File: src/rtl/hazard_pkg.sv
// hazard_pkg: register-file ids, multi-cycle FSM state and
// the hardwired-zero test shared by the scoreboard hazard unit.
package hazard_pkg;

  localparam int unsigned RF_INT = 0;
  localparam int unsigned RF_FP  = 1;

  typedef enum logic {
    IDLE = 1'b0,
    BUSY = 1'b1
  } mc_state_e;

  function automatic logic is_x0(
    input int unsigned rf,
    input int unsigned ad
  );
    return (rf == RF_INT) && (ad == 0);
  endfunction

endpackage

File: src/rtl/hazard_scoreboard_sb_regfile.sv
// sb_regfile: one pending bit per architectural register,
// with a set and a clear port and NSRC+1 combinational reads.
module sb_regfile
  import hazard_pkg::*;
#(
  parameter  int NREG = 32,
  parameter  int NRF  = 2,
  parameter  int NSRC = 3,
  localparam int AW   = $clog2(NREG),
  localparam int RW   = (NRF > 1) ? $clog2(NRF) : 1
) (
  input  logic                   clk,
  input  logic                   rst,
  input  logic                   i_set_en,
  input  logic [RW-1:0]          i_set_rf,
  input  logic [AW-1:0]          i_set_ad,
  input  logic                   i_clr_en,
  input  logic [RW-1:0]          i_clr_rf,
  input  logic [AW-1:0]          i_clr_ad,
  input  logic [(NSRC+1)*RW-1:0] i_rd_rf,
  input  logic [(NSRC+1)*AW-1:0] i_rd_ad,
  output logic [NSRC:0]          o_q
);

  logic [NREG-1:0] r_sb [NRF];

  // Set is written last so a same-cycle set beats the clear.
  always_ff @(posedge clk) begin
    if (!rst) begin
      for (int f = 0; f < NRF; f++)
        r_sb[f] <= '0;
    end else begin
      if (i_clr_en)
        r_sb[i_clr_rf][i_clr_ad] <= 1'b0;
      if (i_set_en)
        r_sb[i_set_rf][i_set_ad] <= 1'b1;
    end
  end

  always_comb begin
    o_q = '0;
    for (int i = 0; i <= NSRC; i++)
      o_q[i] = r_sb[i_rd_rf[i*RW +: RW]][i_rd_ad[i*AW +: AW]];
  end

endmodule

File: src/rtl/hazard_scoreboard.sv
// hazard_scoreboard: decode-side hazard unit tracking one
// multi-cycle unit, load-use and branch flushes.
module hazard_scoreboard
  import hazard_pkg::*;
#(
  parameter  int NREG   = 32,
  parameter  int NRF    = 2,
  parameter  int NSRC   = 3,
  parameter  int TMO_W  = 8,
  parameter  int PERF_W = 32,
  localparam int AW     = $clog2(NREG),
  localparam int RW     = (NRF > 1) ? $clog2(NRF) : 1
) (
  input  logic               clk,
  input  logic               rst,
  input  logic [NSRC-1:0]    src_vld_d,
  input  logic [NSRC*RW-1:0] src_rf_d,
  input  logic [NSRC*AW-1:0] src_ad_d,
  input  logic               dst_vld_d,
  input  logic [RW-1:0]      dst_rf_d,
  input  logic [AW-1:0]      dst_ad_d,
  input  logic               mc_req_d,
  input  logic               ld_e,
  input  logic [RW-1:0]      ld_rf_e,
  input  logic [AW-1:0]      ld_rd_e,
  input  logic               pcsrc_e,
  input  logic               mc_issue,
  input  logic [RW-1:0]      mc_issue_rf,
  input  logic [AW-1:0]      mc_issue_rd,
  input  logic               mc_done,
  output logic               stall_f,
  output logic               stall_d,
  output logic               flush_d,
  output logic               flush_e,
  output logic               mc_busy,
  output logic               mc_tmo,
  output logic [PERF_W-1:0]  stall_cnt
);

  mc_state_e         r_state, w_state_nxt;
  logic [TMO_W-1:0]  r_wd;
  logic [TMO_W-1:0]  w_wd_inc;
  logic              r_tmo;
  logic [PERF_W-1:0] r_cnt;
  logic [RW-1:0]     r_pend_rf;
  logic [AW-1:0]     r_pend_rd;

  logic          w_busy, w_issue_ok, w_done_ok, w_perr;
  logic          w_set_en;
  logic [NSRC:0] w_q;
  logic          w_raw, w_ldm, w_lduse, w_waw, w_strct, w_hz;

  assign w_busy     = (r_state == BUSY);
  assign w_issue_ok = mc_issue & (~w_busy | mc_done);
  assign w_done_ok  = mc_done & w_busy;
  assign w_perr     = mc_issue & w_busy & ~mc_done;
  assign w_set_en   = w_issue_ok &
                      ~is_x0(32'(mc_issue_rf), 32'(mc_issue_rd));
  assign w_wd_inc   = r_wd + 1'b1;

  sb_regfile #(
    .NREG (NREG),
    .NRF  (NRF),
    .NSRC (NSRC)
  ) u_sb (
    .clk      (clk),
    .rst      (rst),
    .i_set_en (w_set_en),
    .i_set_rf (mc_issue_rf),
    .i_set_ad (mc_issue_rd),
    .i_clr_en (w_done_ok),
    .i_clr_rf (r_pend_rf),
    .i_clr_ad (r_pend_rd),
    .i_rd_rf  ({dst_rf_d, src_rf_d}),
    .i_rd_ad  ({dst_ad_d, src_ad_d}),
    .o_q      (w_q)
  );

  always_comb begin
    w_raw = 1'b0;
    w_ldm = 1'b0;
    for (int i = 0; i < NSRC; i++) begin
      if (src_vld_d[i] && w_q[i])
        w_raw = 1'b1;
      if (src_vld_d[i] &&
          src_rf_d[i*RW +: RW] == ld_rf_e &&
          src_ad_d[i*AW +: AW] == ld_rd_e)
        w_ldm = 1'b1;
    end
  end

  assign w_lduse = ld_e & w_ldm &
                   ~is_x0(32'(ld_rf_e), 32'(ld_rd_e));
  assign w_waw   = dst_vld_d & w_q[NSRC];
  assign w_strct = mc_req_d & mc_busy & ~mc_done;
  assign w_hz    = w_raw | w_lduse | w_waw | w_strct;

  always_comb begin
    w_state_nxt = r_state;
    unique case (r_state)
      IDLE: if (mc_issue) w_state_nxt = BUSY;
      BUSY: if (mc_done && !mc_issue) w_state_nxt = IDLE;
    endcase
  end

  // A resolved branch squashes the stalled insn, so it wins.
  always_comb begin
    stall_f = 1'b0;
    stall_d = 1'b0;
    flush_d = 1'b0;
    flush_e = 1'b0;
    if (rst) begin
      priority case (1'b1)
        pcsrc_e: begin
          flush_d = 1'b1;
          flush_e = 1'b1;
        end
        w_hz: begin
          stall_f = 1'b1;
          stall_d = 1'b1;
          flush_e = 1'b1;
        end
        default: ;
      endcase
    end
  end

  always_ff @(posedge clk) begin
    if (!rst) begin
      r_state   <= IDLE;
      r_wd      <= '0;
      r_tmo     <= 1'b0;
      r_cnt     <= '0;
      r_pend_rf <= '0;
      r_pend_rd <= '0;
    end else begin
      r_state <= w_state_nxt;
      if (w_issue_ok) begin
        r_pend_rf <= mc_issue_rf;
        r_pend_rd <= mc_issue_rd;
        r_wd      <= '0;
      end else if (w_busy && !mc_done) begin
        if (!(&r_wd))
          r_wd <= w_wd_inc;
        if (&w_wd_inc)
          r_tmo <= 1'b1;
      end
      if (w_perr)
        r_tmo <= 1'b1;
      if (stall_d && !(&r_cnt))
        r_cnt <= r_cnt + 1'b1;
    end
  end

  assign mc_busy   = rst & w_busy;
  assign mc_tmo    = r_tmo;
  assign stall_cnt = r_cnt;

endmodule

File: config.mk
export PLATFORM = asap7
export DESIGN_NAME = hazard_scoreboard
export DESIGN_NICKNAME = d
export VERILOG_FILES = /design/src/rtl/hazard_pkg.sv /design/src/rtl/hazard_scoreboard_sb_regfile.sv /design/src/rtl/hazard_scoreboard.sv
export SDC_FILE = /design/constraint.sdc
export NUM_CORES = 1
export LEC_CHECK = 0
export BUFFER_PORTS_ARGS = -buffer_cell BUFx2_ASAP7_75t_R
export CAP_MARGIN = 20
export CORE_MARGIN = 1
export CORE_UTILIZATION = 50
export CORNER = TC
export CTS_CLUSTER_SIZE = 12
export DETAILED_ROUTE_END_ITERATION = 8
export PLACE_DENSITY = 0.78
export SLEW_MARGIN = 20
export SYNTH_ARGS = -nofsm -noshare
export SYNTH_HDL_FRONTEND = slang
export SYNTH_SLANG_ARGS = --single-unit
File: constraint.sdc
# times in ps, capacitances in fF
create_clock -name clk -period 510 [get_ports clk]
set_input_delay 102 -clock clk [delete_from_list [all_inputs] [get_ports clk]]
set_output_delay 102 -clock clk [all_outputs]
set_load 1 [all_outputs]
==> results of run 1 <==
==> path summary, 6_finish.rpt <==
path / slack [ps] / depth (start not counted) / end / startpoint
worst max-delay path: -11 / 9 / flush_e / u_sb.r_sb[1][29]
worst min-delay path: 52 / 1 / stall_cnt[8] / stall_cnt[8]
worst max register to register: 25 / 9 / stall_cnt[15] / stall_cnt[1]
worst min register to register: 52 / 1 / stall_cnt[8] / stall_cnt[8]
==> final cells by class <==
class / count / area [sq um]
clock buffer: 12 / 1.44
clock inverter: 4 / 0.598
fill: 1296 / 97.5
inverter: 149 / 6.55
multi-input combinational: 730 / 75.2
sequential: 112 / 32.8
tap: 112 / 3.27
timing repair buffer: 157 / 15.3
==> metal layers <==
metal	vias to the layer above	track usage, %	wire, microns
M1	4010	-	-
M2	5790	32.0	1150
M3	1152	25.5	1570
M4	130	3.94	588
M5	0	3.25	123
M6	0	0	0
M7	-	0	0
==> stage by stage <==
step	total power, mW	setup slack (ps)	utilization, %	instance area [sq um]
after floorplan	0.371	-4.52	-	121
after global placement	0.392	-24.7	55.2	128
after detailed placement	0.393	-26.5	55.2	128
after CTS	0.538	-5.92	58.0	135
after global routing	0.551	-17.8	58.1	135
final	0.540	-10.5	58.1	135
==> synthesized netlist by cell type, types with 19 or more instances <==
cell      number
OR3x1         19
AND3x1        50
AO32x1        54
NAND2x1      178
OA211x2      130
DFFHQNx1     112
BUFx2         57
AND4x1        23
AND2x2        27
NOR2x1        39
AO21x1        81
INVx1        149
OR4x1         29
==> flip-flops by register name, summed over array words and instances (netlist names) <==
| signal | flops |
|---|---|
| u_sb.r_sb | 64 |
| stall_cnt | 32 |
| r_wd | 8 |
| r_pend_rd | 5 |
| mc_tmo | 1 |
| r_pend_rf | 1 |
| r_state | 1 |
==> timing repair <==
action | 4_1_cts | 5_1_grt
gates resized for setup | 36 | 1
pin swaps | 11 | 1
setup buffers | 22 | 3
setup endpoints to repair | 3 | 3
cloned | 7 | 0
==> power by group through the flow <==
| stage | Combinational, mW | Sequential [mW] | Clock, mW |
|---|---|---|---|
| final | 0.127 | 0.265 | 0.148 |
| after global placement | 0.115 | 0.277 | 0 |
| after CTS | 0.124 | 0.265 | 0.148 |
| after global routing | 0.130 | 0.265 | 0.155 |
| after floorplan | 0.0949 | 0.276 | 0 |
| after detailed placement | 0.116 | 0.277 | 0 |
==> cells by family (layout without fill, tap and decap cells) <==
logic type | Yosys count | count (layout) | share of synthesized area [%]
AO/OA/AOI/OAI | 315 | 315 | 29.9
XOR/XNOR | 20 | 20 | 2.69
buffers and inverters | 218 | 322 | 9.87
flip-flops | 112 | 112 | 27.4
AND/OR/NAND/NOR | 395 | 395 | 30.2
==> metrics.md, run 1 <==
| Metric | Value |
|---|---|
| Synthesis Warnings | 1 |
| Detail-routed via count per cell | 8.68 |
| Final Non-Filler Cells | 1276 |
| Cell breakdown of the critical path | NAND2x1 > OA211x2 > OA33x2 > AO21x1 > AND4x1 > OR4x1 > OR3x2 > OA21x2 > BUFx3 |
| Cell Area, Synth | 119 sq um |
| Number of distinct library cells after synthesis | 35 |
| Residual DRC | 0 |
| Final hold vios | 0 |
| Synth area leaders | DFFHQNx1 (27%), NAND2x1 (13%), OA211x2 (13%) |
| GRT overflow | 0 |
| Worst slew margin | 60.0% |
| Top-Level Pins | 85 |
| Worst Tran Pin Value | 128 ps |
| Leading area contributor after synthesis | DFFHQNx1 |
| Hold-fix buffers, CTS | 0 |
| Post-synth top area share | 27.4% |
| Die width | 17.5 microns |
| Hold slack | 51.8 ps |
| Die height | 17.5 microns |
| Fraction of layout cells with a size suffix above 1 | 35.1% |
| Sw Share | 30.0% |
| Reg clk slew, reported paths | 32 ps |
| Final setup margin | -10.5 ps |
| DR iter-0 viols | 418 |
| Placer congestion estimate | 0.674 |
| WL final | 3430 microns |
| Final period util | 102% |
| Clk pwr share | 27.4% |
| Synthesis-to-layout area growth | 13.3% |
| Worst setup EP type | output port |
| Most frequent cells in the layout | NAND2x1 (177), INVx1 (147), OA211x2 (130) |
| Vias in the first global route | 9362 |
| Fin Clk Skew | 6.40 ps |
| Number of H-tree levels | 3 |
| FP Rows | 56 |
| Post-route ant nets | 0 |
| Final nets | 1206 |
| Final setup fails | 3 |
| Core Box Area | 233 sq um |
| Port buffer count | 84 |
| Placed insts | 1228 |
| WL per Instance | 2.69 microns |
| Largest net degree at the start of global routing | 94 |
| WS Path Type | flop to output port |
| Sink Count | 112 |
| First-pass GRT wire length | 5050 microns |
| Yosys reg bits | 112 |
| Syn nets | 1107 |
| Initial Utilization | 51.3% |
| Largest fanout on the critical path | 4 |
| Fmax | 1.92 GHz |
| Worst min path class | flop to flop |
| First-pass DRT Iterations | 4 |
| Clk root buf | BUFx4 |
| Max VDD drop | 1.49 mV |
| HPWL Detailed | 2560 microns |
| Required @ worst endpoint | 408 ps |
| P_int | 0.378 mW |
| Worst stage delay on the critical path | 83 ps |
| Pwr Density | 3990 nW/um^2 |
| Leading cell type in the layout, fill and taps excluded | NAND2x1 |
| Comb power frac | 23.5% |
| Diode count | 0 |
| Total negative setup slack | -28.7 ps |
| Worst path bufs/invs | 1 |
| Register area share after synthesis | 27.4% |
| Routed vias | 11.1k |
| Status | finished with violations |
| Die area | 305 sq um |
| Crit path max-delay family | compound AO/OA/AOI/OAI gates |
| Slowest CP cell | DFFHQNx1 |
| Dominant synthesized flop cell | DFFHQNx1 |
| Startpoint Class | flop |
| Max Buffers Root-to-Sink | 2 |
| Psw | 0.162 mW |
| Mapped Cells | 1060 |
| RSZ-0062 raised after global routing | true |
| CTS tree | built |
| Crit path time final | 521 ps |
| Clk Latency, worst-skew pair | 72 ps |
| Async set or reset register ratio after synthesis | 0% |
| Max-Cap Viols | 0 |
| Leak | 125 nW |
| Reg power frac | 49.1% |
| Failing checks | negative setup slack |
| Fin. max-slew vios | 0 |
| Cts bufs inserted | 9 |
| CP Data Arrival Time | 419 ps |
| Syn avg cell area | 0.113 sq um |
| Aggregate global-route resource usage | 13.2% |
Power figures use the tool's default switching activity.
==> run 2, diff against run 1 <==
Settings changed: ABC_AREA set to 1.
==> metrics.md, run 2 <==
| Metric | Value |
|---|---|
| Number of distinct library cells after synthesis | 32 |
| Reg2reg setup slack | 69 ps |
| Yosys reg bits | 112 |
| Sink Count | 112 |
| Final setup margin | 12.7 ps |
| Pwr Density | 3440 nW/um^2 |
| M2 global-route usage | 28.3% |
| Syn nets | 1370 |
| M3 track demand over resource | 22.7% |
| Post-DP Area | 152 sq um |
| Die width | 19.2 microns |
| Aggregate global-route resource usage | 11.5% |
| Synthesis Warnings | 1 |
| Max Buffers Root-to-Sink | 2 |
| Register area share after synthesis | 22.0% |
| Worst min path class | primary input to flop |
| FP Rows | 63 |
| Fmax | 2.01 GHz |
| Cts bufs inserted | 9 |
| Vias in the first global route | 10.6k |
| Total negative setup slack | 0 ps |
| Top reg by flops | u_sb.r_sb |
| Final setup fails | 0 |
| Worst slew margin | 26.8% |
| Max VDD drop | 1.64 mV |
| Count leader, synth | NOR2x1 |
| Worst setup EP type | output port |
| Post-Place Setup Slack | 18.3 ps |
| Hold-fix buffers, CTS | 0 |
| Die area | 369 sq um |
| Status | complete, no violations |
| First-pass DRT Iterations | 4 |
| Hold slack | 47.8 ps |
| RSZ-0062 raised after global routing | false |
| Busiest grt layer | M2 |
| DR iter-0 viols | 338 |
| Required @ worst endpoint | 408 ps |
| Synth cell count leaders | NOR2x1 (224), OAI21x1 (162), INVx1 (154) |
| Routed vias | 12.0k |
| WL per Instance | 2.36 microns |
| Synth area leaders | DFFHQNx1 (22%), NOR2x1 (13%), OAI21x1 (13%) |
| Fin Clk Skew | 6.53 ps |
| Top-Level Pins | 85 |
| Core Box Area | 292 sq um |
| Startpoint Class | primary input |
| Largest fanout on the critical path | 33 |
| Crit path time final | 497 ps |
| DR WL M4 | 381 microns |
| CTS tree | built |
| Largest net degree at the start of global routing | 70 |
| WL final | 3500 microns |
| Post-cts gate resize count | 0 |
| Post-route ant nets | 0 |
| Max-Cap Viols | 0 |
| Dominant synthesized flop cell | DFFHQNx1 |
| Syn avg cell area | 0.112 sq um |
| Fillcell total | 1564 |
| M4 GRT Util | 2.15% |
| DRT M2 WL | 1320 microns |
| Async set or reset register ratio after synthesis | 0% |
| Fin. max-slew vios | 0 |
| Max reg flops | 64 |
| CP Data Arrival Time | 395 ps |
| Most frequent cells in the layout | NOR2x1 (224), OAI21x1 (162), INVx1 (153) |
| First-pass GRT wire length | 5450 microns |
| M3 wire length | 1700 microns |
| Worst Tran Pin Value | 234 ps |
| Initial Utilization | 50.7% |
| Fraction of layout cells with a size suffix above 1 | 16.0% |
| Cell Area, Synth | 148 sq um |
| Synthesis-to-layout area growth | 4.63% |
| Final nets | 1398 |
| Detail-routed via count per cell | 8.12 |
| Final hold vios | 0 |
| GRT overflow | 0 |
| Clk Latency, worst-skew pair | 73 ps |
| Die height | 19.2 microns |
| Final period util | 97.5% |
| Setup bufs post-CTS | 0 |
| WS Path Type | primary input to output port |
| HPWL Detailed | 2650 microns |
| Residual DRC | 0 |
| Post-synth top area share | 22.0% |
| Leak | 136 nW |
| Leading area contributor after synthesis | DFFHQNx1 |
| Placer congestion estimate | 0.607 |
| Number of H-tree levels | 3 |
| Reg clk slew, reported paths | 36 ps |
| Port buffer count | 84 |
| Diode count | 0 |
| Clk root buf | BUFx4 |
| Leading cell type in the layout, fill and taps excluded | NOR2x1 |
| Finished Cell Area | 155 sq um |
| Mapped Cells | 1323 |
run 2: changes by cell type after synthesis, sizes merged, moves of 15 or more:
cell / change
OA33: -18
AO21: -24
OA211: -128
OR3: +63
AOI21: +115
AND5: +20
NAND3: +18
BUF: +30
NOR2: +188
XOR2: +19
NAND2: -118
OR4: -27
AND3: -15
OAI21: +161
run 2: critical path, cell delays in order:
cell and delay, ps:
BUFx2 22, INVx4 38, NOR2x1 26, OAI21x1 19, AOI21x1 16, OAI21x1 18, AOI21x1 14, OAI21x1 15
AOI21x1 19, NOR3x1 25, NAND2x1 14, AO21x1 25, BUFx2 22
run 2: power breakdown:
part / internal [mW] / total [mW] / leakage (nW) / switching, mW
combinational: 0.0308 / 0.103 / 109 / 0.0723
clock: 0.0618 / 0.165 / 2.82 / 0.103
sequential: 0.261 / 0.265 / 24.6 / 0.00393
total: 0.354 / 0.533 / 136 / 0.180
run 2: cell type report:
cell class / instances / area [sq um] / share of cell area [%]
repair buffers: 116 / 9.51 / 6.13
well taps: 126 / 3.67 / 2.37
inverters: 163 / 7.42 / 4.79
clock buffers: 10 / 1.36 / 0.874
clock inverters: 6 / 1.57 / 1.02
multi-input cells: 949 / 98.9 / 63.8
flip-flops and latches: 112 / 32.7 / 21.1
run 2: routing by layer:
metal,share of wire [%],vias to the layer above
M4,11,89
M7,0,-
M1,-,4575
M3,49,937
M2,38,6434
M5,2.7,0
M6,0,0
run 2: final timing paths:
check	start	endpoint	cells past startpoint
setup / recovery	src_rf_d[0]	flush_e	13
hold / removal	rst	mc_tmo	2
setup reg to reg	stall_cnt[0]	stall_cnt[3]	12
hold reg to reg	stall_cnt[31]	stall_cnt[31]	1
run 2: through the flow:
stage                     std cells  utilization (%)  power (mW)
after detailed placement       1466             52.1       0.379
after CTS                      1482             53.1       0.533
after global placement         1466             52.1       0.378
after global routing           1482             53.1       0.545
final                          1482             53.1       0.533
after floorplan                1323                -       0.366
run 2: logic make-up after synthesis:
| family | after synthesis | share of synthesized area, % |
|---|---|---|
| XOR/XNOR | 33 | 3.57 |
| AO/OA/AOI/OAI | 424 | 32.2 |
| AND/OR/NAND/NOR | 492 | 31.0 |
| flip-flops | 112 | 22.0 |
| buffers and inverters | 262 | 11.2 |
==> run 3, diff against run 2 <==
Settings changed: SYNTH_HIERARCHICAL set to 1, SYNTH_MINIMUM_KEEP_SIZE set to 0.
==> metrics.md, run 3 <==
| Metric | Value |
|---|---|
| Post-synth top area share | 21.3% |
| Critical path depth | 14 |
| Worst setup EP type | output port |
| Vias in the first global route | 10.4k |
| Cell Area, Synth | 154 sq um |
| Startpoint Class | primary input |
| Synthesis-to-layout area growth | 4.73% |
| Max Buffers Root-to-Sink | 2 |
| M3 wire length | 1720 microns |
| First-pass DRT Iterations | 5 |
| Clk root buf | BUFx4 |
| Largest net degree at the start of global routing | 60 |
| Multi-input combinational cell area | 103 sq um |
| Register area share after synthesis | 21.3% |
| Die width | 19.5 microns |
| Leak | 131 nW |
| Worst Reg-to-Reg Cells | 15 |
| Synth area leaders | DFFHQNx1 (21%), OAI21x1 (15%), NOR2x1 (13%) |
| Die area | 381 sq um |
| Post-route ant nets | 0 |
| Yosys reg bits | 112 |
| Required @ worst endpoint | 408 ps |
| Aggregate global-route resource usage | 11.1% |
| Leading cell type in the layout, fill and taps excluded | NOR2x1 |
| DR iter-0 viols | 311 |
| Top-Level Pins | 85 |
| Min-Delay Startpoint | stall_cnt[31] |
| GRT overflow | 0 |
| Worst Tran Pin Value | 238 ps |
| Number of H-tree levels | 3 |
| Routed vias | 11.9k |
| Worst slew margin | 25.6% |
| Worst setup path startpoint | dst_rf_d |
| WS Path Type | primary input to output port |
| Crit path max-delay family | compound AO/OA/AOI/OAI gates |
| Clk Latency, worst-skew pair | 69 ps |
| Pwr Density | 3470 nW/um^2 |
| Count leader, synth | NOR2x1 |
| Placer congestion estimate | 0.584 |
| Syn avg cell area | 0.117 sq um |
| DRT M2 WL | 1400 microns |
| Residual DRC | 0 |
| Fraction of layout cells with a size suffix above 1 | 21.4% |
| CTS tree | built |
| Reg clk slew, reported paths | 33 ps |
| Max-Cap Viols | 0 |
| Total negative setup slack | 0 ps |
| Status | complete, no violations |
| Fillcell total | 1592 |
| Diode count | 0 |
| Worst min path class | flop to flop |
| Leading area contributor after synthesis | DFFHQNx1 |
| RR Startpoint | u_sb/r_sb[1][22] |
| Slowest CP cell | AO32x1 |
| WL per Instance | 2.42 microns |
| Dominant synthesized flop cell | DFFHQNx1 |
| Cts bufs inserted | 9 |
| RSZ-0062 raised after global routing | false |
| HPWL Detailed | 2640 microns |
| Mapped Cells | 1311 |
| Final nets | 1398 |
| Worst stage delay on the critical path | 38 ps |
| Synthesis Warnings | 33 |
| Max VDD drop | 1.46 mV |
| Worst hold path depth | 1 |
| DR WL M4 | 404 microns |
| Detail-routed via count per cell | 8.05 |
| Core Box Area | 302 sq um |
| Syn nets | 1358 |
| Async set or reset register ratio after synthesis | 0% |
| Post-Route Utilization | 53.2% |
| Sink Count | 112 |
| FF+latch area | 32.7 sq um |
| First-pass GRT wire length | 5500 microns |
| Cell breakdown of the critical path | BUFx2 > BUFx12f > NOR2x1 > AOI211x1 > NOR2x1 > OAI21x1 > AOI21x1 > OAI21x1 > NAND2x1 > AO32x1 > NOR3x1 > NAND2x1 > AO21x1 > BUFx2 |
| Final setup fails | 0 |
| Max reg flops | 64 |
| Final Power | 0.558 mW |
| Largest fanout on the critical path | 33 |
| Worst path bufs/invs | 3 |
| Hold slack | 54.2 ps |
| Crit path time final | 501 ps |
| Fin Clk Skew | 6.04 ps |
| Synth cell count leaders | NOR2x1 (234), OAI21x1 (204), INVx1 (147) |
| Initial Utilization | 50.8% |
| Number of distinct library cells after synthesis | 35 |
| Fmax | 2.00 GHz |
| Fin. max-slew vios | 0 |
| Port buffer count | 84 |
| Final period util | 98.3% |
| Die height | 19.5 microns |
| Most frequent cells in the layout | NOR2x1 (234), OAI21x1 (204), INVx1 (146) |
| Final hold vios | 0 |
| FP Rows | 64 |
| Top reg by flops | u_sb/r_sb |
| CP Data Arrival Time | 399 ps |
| WL final | 3590 microns |
run 3: worst paths after layout:
check	to	slack [ps]
setup reg to reg	stall_cnt[4]	61
setup / recovery	flush_e	9
hold / removal	stall_cnt[31]	54
hold reg to reg	stall_cnt[31]	54
run 3: cells by family (layout without fill, tap and decap cells):
kind of cell,after synthesis,count (layout),synth area share (%)
flops,112,112,21.3
buf+inv,265,309,11.5
simple gates,480,480,29.6
compound gates,414,414,33.5
xor+xnor,40,40,4.18
run 3: worst register-to-register path, delay by kind of cell, from the launching register on:
kind / cells / stage delay, ps
AND/OR/NAND/NOR: 4 / 87
buffers and inverters: 4 / 120
flip-flops: 1 / 81
AO/OA/AOI/OAI: 7 / 144
run 3: routing by layer:
layer	part of all wire, %	track usage [%]	up-vias
M3	48	21.7	883
M6	0	0	0
M5	1.9	1.90	0
M1	-	-	4517
M7	0	0	-
M2	39	27.6	6469
M4	11	2.87	74
run 3: what timing repair did:
action,4_1_cts,5_1_grt
hold buffers,0,0
resized for setup,0,4
setup buffers,0,4
endpoints found under the setup margin,0,3
run 3: metrics by stage:
stage          setup WS (ps)  instance area [sq um]  cells
5_1_grt               0.0604                    161   1483
6_report                8.90                    161   1483
3_5_place_dp            5.88                    158   1464
4_1_cts                 5.10                    160   1479
3_3_place_gp            12.1                    158   1464
2_1_floorplan           1.15                    154   1311
run 3: where the power goes:
part           internal [mW]  switching (mW)  leakage [nW]  total [mW]
logic                 0.0458          0.0915           104       0.137
registers              0.261         0.00347          24.7       0.265
clock network         0.0663          0.0893          2.50       0.156
run 3: area by class of cell:
class | count | area share (%)
Clock buffer | 13 | 1.06
Clock inverter | 2 | 0.263
Inverter | 158 | 4.40
Multi-Input combinational cell | 934 | 64.2
Sequential cell | 112 | 20.3
Tap cell | 128 | 2.32
Timing Repair Buffer | 136 | 7.39
